**src/rtl/mac_inv_div.sv**
```systemverilog
// Recovers b = (y - c) / a from a MAC result by restoring division, one quotient bit per clk.
// Result after OUT_WIDTH+1 edges (error cases after one); holds q/r/flags until out_ready.
module mac_inv_div #(
   parameter int DATA_WIDTH = 4,
   parameter int OUT_WIDTH  = 8
) (
   input  logic                  clk,
   input  logic                  reset,
   input  logic                  in_valid,
   output logic                  in_ready,
   input  logic [OUT_WIDTH-1:0]  y,
   input  logic [DATA_WIDTH-1:0] a,
   input  logic [DATA_WIDTH-1:0] c,
   output logic                  out_valid,
   input  logic                  out_ready,
   output logic [OUT_WIDTH-1:0]  q,
   output logic [DATA_WIDTH-1:0] r,
   output logic                  div_zero,
   output logic                  underflow,
   output logic                  inexact
);

   localparam int CW = (OUT_WIDTH > 1) ? $clog2(OUT_WIDTH) : 1;

   typedef enum logic [1:0] {IDLE, DIV, DONE} state_t;

   state_t                state, state_nxt;
   logic [CW-1:0]         count, count_nxt;
   logic [OUT_WIDTH-1:0]  dividend, dividend_nxt;
   logic [DATA_WIDTH-1:0] divisor, divisor_nxt;
   logic [DATA_WIDTH:0]   partial, partial_nxt;
   logic [OUT_WIDTH-1:0]  q_nxt;
   logic [DATA_WIDTH-1:0] r_nxt;
   logic                  div_zero_nxt, underflow_nxt, inexact_nxt;

   logic [OUT_WIDTH:0]    diff;
   logic [DATA_WIDTH:0]   trial;
   logic                  fits;
   logic [DATA_WIDTH:0]   rem_step;
   logic [OUT_WIDTH-1:0]  shift_step;

   // diff[OUT_WIDTH] is the borrow of y - c, i.e. y < c
   assign diff = {1'b0, y} - {{(OUT_WIDTH + 1 - DATA_WIDTH){1'b0}}, c};

   assign trial      = {partial[DATA_WIDTH-1:0], dividend[OUT_WIDTH-1]};
   assign fits       = partial[DATA_WIDTH] | (trial >= {1'b0, divisor});
   assign rem_step   = fits ? (trial - {1'b0, divisor}) : trial;
   // quotient bits enter the dividend register as its bits leave, so it ends up holding q
   assign shift_step = {dividend[OUT_WIDTH-2:0], fits};

   assign in_ready  = (state == IDLE);
   assign out_valid = (state == DONE);

   always_comb begin
      state_nxt     = state;
      count_nxt     = count;
      dividend_nxt  = dividend;
      divisor_nxt   = divisor;
      partial_nxt   = partial;
      q_nxt         = q;
      r_nxt         = r;
      div_zero_nxt  = div_zero;
      underflow_nxt = underflow;
      inexact_nxt   = inexact;
      case (state)
         IDLE: begin
            if (in_valid) begin
               dividend_nxt = diff[OUT_WIDTH-1:0];
               divisor_nxt  = a;
               if ((a == '0) || diff[OUT_WIDTH]) begin
                  state_nxt     = DONE;
                  div_zero_nxt  = (a == '0);
                  underflow_nxt = diff[OUT_WIDTH];
                  inexact_nxt   = 1'b0;
                  q_nxt         = '0;
                  r_nxt         = '0;
               end else begin
                  state_nxt     = DIV;
                  count_nxt     = CW'(OUT_WIDTH - 1);
                  partial_nxt   = '0;
                  div_zero_nxt  = 1'b0;
                  underflow_nxt = 1'b0;
                  inexact_nxt   = 1'b0;
               end
            end
         end
         DIV: begin
            dividend_nxt = shift_step;
            partial_nxt  = rem_step;
            if (count == '0) begin
               state_nxt   = DONE;
               q_nxt       = shift_step;
               r_nxt       = rem_step[DATA_WIDTH-1:0];
               inexact_nxt = |rem_step[DATA_WIDTH-1:0];
            end else begin
               count_nxt = count - CW'(1);
            end
         end
         DONE: begin
            if (out_ready) state_nxt = IDLE;
         end
         default: state_nxt = IDLE;
      endcase
   end

   always_ff @(posedge clk) begin
      if (reset) begin
         state     <= IDLE;
         count     <= '0;
         dividend  <= '0;
         divisor   <= '0;
         partial   <= '0;
         q         <= '0;
         r         <= '0;
         div_zero  <= 1'b0;
         underflow <= 1'b0;
         inexact   <= 1'b0;
      end else begin
         state     <= state_nxt;
         count     <= count_nxt;
         dividend  <= dividend_nxt;
         divisor   <= divisor_nxt;
         partial   <= partial_nxt;
         q         <= q_nxt;
         r         <= r_nxt;
         div_zero  <= div_zero_nxt;
         underflow <= underflow_nxt;
         inexact   <= inexact_nxt;
      end
   end

endmodule
```
**config.mk**
```make
export PLATFORM = ihp-sg13g2
export DESIGN_NAME = mac_inv_div
export DESIGN_NICKNAME = d
export VERILOG_FILES = /design/src/rtl/mac_inv_div.sv
export SDC_FILE = /design/constraint.sdc
export NUM_CORES = 1
export LEC_CHECK = 0
export CAP_MARGIN = 20
export CORE_UTILIZATION = 35
export CTS_CLUSTER_DIAMETER = 120
export DETAILED_ROUTE_END_ITERATION = 12
export DONT_BUFFER_PORTS = 1
export MAX_ROUTING_LAYER = Metal4
export RECOVER_POWER = 50
export SYNTH_ARGS = -nofsm -noshare
export SYNTH_HDL_FRONTEND = slang
export SYNTH_SLANG_ARGS = --single-unit
```
**constraint.sdc**
```tcl
create_clock -name clk -period 3.7 [get_ports clk]
set_input_delay 0.185 -clock clk [delete_from_list [all_inputs] [get_ports clk]]
set_output_delay 0.185 -clock clk [all_outputs]
set_load 0.05 [all_outputs]
```
==> results of run 1 <==
-- how the worst min path moves through the flow --
stage	startpoint	end	slack (ns)	depth (start not counted)
after floorplan	dividend[4]$_SDFFE_PP0P_	dividend[4]$_SDFFE_PP0P_	0.28	2
after global placement	reset	q[0]$_SDFFE_PP0P_	0.26	1
after detailed placement	reset	q[6]$_SDFFE_PP0P_	0.26	1
after CTS	reset	q[4]$_SDFFE_PP0P_	0.01	1
after global routing	reset	q[7]$_SDFFE_PP0P_	0.006	1
final	reset	dividend[0]$_SDFFE_PP0P_	0.009	1
-- registers in the layout, summed over array words and instances, names as in the netlist --
signal / count
count: 3
div_zero: 1
dividend: 8
divisor: 4
inexact: 1
partial: 5
q: 8
r: 4
state: 2
underflow: 1
-- placed cells by master (no fill, tap or decap), types with 5 or more instances in the layout --
| master | count |
|---|---|
| a221oi_1 | 9 |
| nand2_1 | 26 |
| buf_4 | 9 |
| dfrbpq_1 | 37 |
| a22oi_1 | 6 |
| or2_1 | 7 |
| tiehi | 37 |
| nor3_1 | 13 |
| xnor2_1 | 9 |
| and2_1 | 5 |
| nor2_1 | 31 |
| inv_1 | 16 |
| nor2b_1 | 12 |
| a21oi_1 | 32 |
| nand3_1 | 5 |
| buf_1 | 8 |
| nand2b_1 | 8 |
| o21ai_1 | 27 |
-- through the flow --
stage | worst slack (ns) | std cells
floorplan | 2.32 | 317
finish | 1.80 | 325
detailed placement | 2.03 | 313
CTS | 2.09 | 325
global placement | 2.09 | 313
global route | 1.62 | 325
-- routing by layer --
| layer | part of all wire (%) | wire length (um) | GRT usage [%] | up-vias |
|---|---|---|---|---|
| Metal2 | 56 | 4420 | 14.1 | 910 |
| Metal3 | 42 | 3290 | 8.53 | 38 |
| Metal1 | - | - | - | 1062 |
| Metal5 | 0 | 0 | - | - |
| Metal4 | 2.0 | 159 | 0 | 0 |
-- power by group --
| part | internal, W | switching [W] | total (W) |
|---|---|---|---|
| combinational | 0.0000639 | 0.000112 | 0.000176 |
| sequential | 0.000585 | 0.0000272 | 0.000612 |
| clock | 0.0000915 | 0.0000965 | 0.000188 |
| total | 0.000740 | 0.000236 | 0.000977 |
-- area by class of cell --
type / count / area (um^2) / area share (%)
Clock buffer: 9 / 131 / 2.93
Inverter: 13 / 70.8 / 1.59
Sequential cell: 37 / 1810 / 40.6
Timing Repair Buffer: 8 / 58.1 / 1.30
Tie cell: 37 / 269 / 6.02
Multi-Input combinational cell: 218 / 2100 / 47.2
Clock inverter: 3 / 16.3 / 0.366
-- cell families (layout without fill, tap and decap cells) --
| group | after synthesis | after routing | share of synthesized area [%] |
|---|---|---|---|
| AO/OA/AOI/OAI | 81 | 81 | 20.1 |
| AND/OR/NAND/NOR | 124 | 124 | 26.3 |
| XOR/XNOR | 10 | 10 | 3.54 |
| buffers and inverters | 25 | 33 | 4.33 |
| multiplexers | 3 | 3 | 1.41 |
| flip-flops | 37 | 37 | 44.2 |
| other | 1 | 37 | 0.177 |
-- worst max-delay path, cell delays in order, from the launching register on --
cell	delay, ns
dfrbpq_1	0.22
nor2_1	0.49
nand2_1	0.38
o21ai_1	0.12
o21ai_1	0.22
buf_1	0.19
a22oi_1	0.11
nor2_1	0.04
==> impl_summary.txt, run 1 <==
----------------------------------------------------
[Setup path]
  R2R setup slack ... 1.80 ns
  Required time of the critical path ... 3.81 ns
  Length in cells of the worst reg-to-reg path ... 7
  Maximum fanout along the worst path ... 8
  Critical path class ... reg -> reg
  Startpoint kind of the worst setup timing path ... flip-flop
  Worst R2R Start ... state[0]$_SDFFE_PP0P_
  Reg-to-reg critical path endpoint ... r[1]$_SDFFE_PP0P_
  Worst Path Arrival ... 2.02 ns
  End of the critical path ... r[1]$_SDFFE_PP0P_
  Worst setup path start ... state[0]$_SDFFE_PP0P_
  Category of the worst setup path capture point ... flip-flop

[Logic synthesis]
  Leading area contributor after synthesis ... dfrbpq_1
  Most frequent cells after synthesis ... 37 x dfrbpq_1, 32 x a21oi_1, 30 x nor2_1
  Warning count from the yosys run ... 1
  Post-synthesis sequential element count ... 37
  Syn Inst Count ... 281
  Number of library cell types mapped by synthesis ... 31
  Main synth FF type ... dfrbpq_1
  Area fraction of the dominant cell type after synthesis ... 44.2%
  Leading cell type by number of instances after synthesis ... dfrbpq_1
  Netlist Area Pre-Place ... 4100 um^2
  Sequential element share of the synthesized area ... 44.2%
  Biggest area contributors in the synthesized netlist ... dfrbpq_1 44%, a21oi_1 7.1%, o21ai_1 6.0%
  Avg Cell Area, Syn ... 14.6 um^2

[Clock tree]
  Clock tree root buffer cell ... buf_4
  Hold Buf Count CTS ... 0
  Number of buffers inserted during clock tree synthesis ... 9
  Clock sinks ... 37
  Number of H-tree levels ... 3
  Clock-pin slew of the registers on the worst-case setup and hold paths ... 0.05 ns
  TritonCTS clock tree ... built
  Post-CTS Repair Setup Buffers ... 0
  Number of cells upsized or downsized after cts ... 0
  Clock latency at the later pin of the worst-skew pair ... 0.23 ns
  Clock Tree Buf Depth ... 2

[Detailed routing]
  Initial DRC count ... 168
  Total Wirelength ... 7870 um
  Drt pass-1 iters ... 4
  Remaining antenna violation count ... 0
  Detailed-route DRC error count ... 0
  Post-detailed-route via-to-cell ratio ... 6.18
  Overall via count from detail_route ... 2010
  DR WL/cell ... 24.2 um

[Timing]
  Number of max-slew violations in the final report ... 0
  Final hold violations ... 0
  Post-Route Setup TNS ... 0 ns
  Pins over their fanout limit ... 0
  Worst slew margin ... 75.1%
  Fmax ... 526 MHz
  Setup Viol. Count Final ... 0
  Final clock skew ... 0.00888 ns
  Min Clock Period, post-route ... 1.90 ns
  Final critical-path share of the clock period ... 51.4%
  Worst Hold Slack ... 0.00900 ns
  Transition time at the pin with the least slew margin ... 0.625 ns
  Unrepaired setup endpoints after global routing ... no

[Place]
  DP HPWL ... 6240 um
  Placed Instance Area ... 4320 um^2
  Placer congestion estimate ... 0.653
  Count of buffers inserted at the top-level ports ... 0

[Status]
  Run status ... finished clean

[Floorplan]
  Placeable core area ... 11400 um^2
  Well Taps ... 0
  Chip Height ... 143 um
  Std-Cell Rows ... 28
  Initial core utilization ... 35.9%
  Floorplan die width ... 143 um
  IO Pins ... 37
  Area of the die ... 20500 um^2

[Layout]
  Fraction of final layout cells sized beyond drive strength 1 ... 4.92%
  Core occupancy in the finished layout ... 39.0%
  Post-route standard cell area excluding fillers ... 4460 um^2
  Fill cell instance count of the final layout ... 744
  Post-layout nets ... 344
  Synth-to-layout area growth ... 8.67%
  Diode count ... 0

[Power and ir drop]
  VDD IR-drop max ... 1.32 mV
  Final Total Pwr ... 0.000977 W
  Leakage Power ... 445 nW
  Pwr dens ... 219 nW/um^2

[Global route]
  Largest net degree at the start of global routing ... 42
  Number of global-route vias before repair ... 2002
  Initial antenna violation count ... 0
  GRT Residual Overflow ... 0
  Global-route usage over all layers ... 7.62%
  Wire length of the first global-routing pass ... 12400 um

[Flow run]
  Count of maximum capacitance violations ... 0

[Min path]
  Min-delay worst type ... in -> reg

----------------------------------------------------
(Power assumes the default switching activity.)
==> run 2: changes to the inputs <==
==> constraint.sdc (replaced) <==
create_clock -name clk -period 1.57 [get_ports clk]
set_input_delay 0.0785 -clock clk [delete_from_list [all_inputs] [get_ports clk]]
set_output_delay 0.0785 -clock clk [all_outputs]
set_load 0.05 [all_outputs]
==> run 2 against run 1 <==
Net effect: first-iteration DRC count shrank 1.2%; maximum frequency increased by 30%; core utilization grew 1.8 points; largest cell class unchanged; critical path depth is the same; clock skew about the same.
==> impl_summary.txt, run 2 (synthesis results as in run 1) <==
----------------------------------------------------
[Timing]
  Final hold violations ... 0
  Post-Route Setup TNS ... 0 ns
  Final critical-path share of the clock period ... 93.2%
  Number of max-slew violations in the final report ... 0
  Final clock skew ... 0.00891 ns
  Min Clock Period, post-route ... 1.46 ns
  Worst slew margin ... 86.0%
  Pins over their fanout limit ... 0
  Setup Viol. Count Final ... 0
  Fmax ... 684 MHz
  Unrepaired setup endpoints after global routing ... no
  Transition time at the pin with the least slew margin ... 0.351 ns

[Power and ir drop]
  Combinational cell fraction of total power ... 19.6%
  Internal Power ... 0.00177 W
  Switching power share of the total ... 24.9%
  VDD IR-drop max ... 5.08 mV
  Flop pwr share ... 61.2%
  Power spent charging and discharging nets ... 0.000587 W
  Leakage Power ... 432 nW
  Clock network fraction of total power ... 19.2%
  Pwr dens ... 505 nW/um^2

[Clock tree]
  Clock latency at the later pin of the worst-skew pair ... 0.23 ns
  TritonCTS clock tree ... built
  Clock tree root buffer cell ... buf_4
  Number of cells upsized or downsized after cts ... 0
  Clock sinks ... 37
  Clock-pin slew of the registers on the worst-case setup and hold paths ... 0.05 ns
  Number of buffers inserted during clock tree synthesis ... 9
  Clock Tree Buf Depth ... 2
  Number of H-tree levels ... 3

[Layout]
  Post-route standard cell area excluding fillers ... 4670 um^2
  Fill cell instance count of the final layout ... 760
  Diode count ... 0
  Commonest non-fill, non-tap cells in the layout ... 37 x dfrbpq_1, 37 x tiehi, 32 x a21oi_1
  Fraction of final layout cells sized beyond drive strength 1 ... 5.20%
  Area used by multi-input combinational logic ... 2100 um^2
  Regs by FF count ... dividend x8, q x8, partial x5
  Post-layout nets ... 365
  Core occupancy in the finished layout ... 40.9%
  Total area of sequential cells ... 1810 um^2
  Synth-to-layout area growth ... 13.8%

[Floorplan]
  Floorplan die width ... 143 um
  IO Pins ... 37
  Area of the die ... 20500 um^2
  Initial core utilization ... 35.9%
  Chip Height ... 143 um
  Well Taps ... 0
  Std-Cell Rows ... 28
  Placeable core area ... 11400 um^2

[Status]
  Run status ... finished clean

[Place]
  Placer congestion estimate ... 0.663
  DP HPWL ... 6510 um
  Count of buffers inserted at the top-level ports ... 0
  Placed Instance Area ... 4370 um^2

[Min path]
  Min-delay worst type ... in -> reg

[Detailed routing]
  Detailed-route DRC error count ... 0
  Initial DRC count ... 166
  Overall via count from detail_route ... 2113
  Total Wirelength ... 8490 um
  DR WL/cell ... 24.5 um
  Post-detailed-route via-to-cell ratio ... 6.11
  Drt pass-1 iters ... 4
  Remaining antenna violation count ... 0

[Global route]
  Largest net degree at the start of global routing ... 40
  Initial antenna violation count ... 0
  GRT Residual Overflow ... 0
  Number of global-route vias before repair ... 2061
  Wire length of the first global-routing pass ... 13200 um
  Global-route usage over all layers ... 8.10%

[Setup path]
  Startpoint kind of the worst setup timing path ... flip-flop
  Worst Path Arrival ... 1.57 ns
  Required time of the critical path ... 1.68 ns
  Maximum fanout along the worst path ... 6
  Category of the worst setup path capture point ... flip-flop
  Critical path class ... reg -> reg

[Flow run]
  Count of maximum capacitance violations ... 0

----------------------------------------------------
run 2: cell count changes in the layout (fill, tap and decap cells not counted), sizes merged:
cell         previous run  this run
buf                    17        32
dlygate4sd3             0         6
run 2: what timing repair did:
item / 4_1_cts / 5_1_grt
endpoints found under the setup margin: 0 / 5
hold buffers: 6 / 0
setup buffers: 0 / 2
hold endpoints to repair: 37 / 0
run 2: layer usage:
metal	vias to the layer above	track usage [%]	wire length, um
Metal1	1103	-	-
Metal2	942	16.1	4780
Metal3	68	8.19	3330
Metal4	0	0	380
Metal5	-	-	0
run 2: power groups by stage:
stage / Combinational (W) / Sequential [W] / Clock, W
floorplan: 0.000352 / 0.00144 / 0
global placement: 0.000426 / 0.00146 / 0
detailed placement: 0.000433 / 0.00146 / 0
CTS: 0.000455 / 0.00144 / 0.000464
global route: 0.000520 / 0.00145 / 0.000507
finish: 0.000463 / 0.00144 / 0.000453
run 2: critical path, stage by stage (launching register included):
cell,delay (ns)
dfrbpq_1,0.25
nand2b_1,0.13
a221oi_1,0.13
or4_1,0.27
a221oi_1,0.19
xor2_1,0.21
a22oi_1,0.11
nor2_1,0.06
run 2: final timing paths:
kind	end	depth (start not counted)	slack (ns)	startpoint
max	partial[0]$_SDFFE_PP0P_	7	0.11	dividend[7]$_SDFFE_PP0P_
min	dividend[7]$_SDFFE_PP0P_	2	0.03	y[7]
max reg2reg	partial[0]$_SDFFE_PP0P_	7	0.11	dividend[7]$_SDFFE_PP0P_
min reg2reg	dividend[2]$_SDFFE_PP0P_	2	0.32	dividend[2]$_SDFFE_PP0P_
run 2: through the flow:
step	setup WS (ns)	power, W	hold slack (ns)	std cells
final	0.107	0.00236	0.0275	346
after global routing	0.00594	0.00247	0.0150	346
after CTS	0.0447	0.00236	0.0214	338
after detailed placement	0.0880	0.00189	0.154	320
after global placement	0.185	0.00188	0.149	320
after floorplan	0.191	0.00179	0.184	317
run 2: final cells by class:
type	instances	share of cell area (%)
clock inverters	3	0.350
clock buffers	9	2.80
flip-flops and latches	37	38.8
inverters	13	1.52
repair buffers	29	5.75
multi-input cells	218	45.0
tie cells	37	5.75
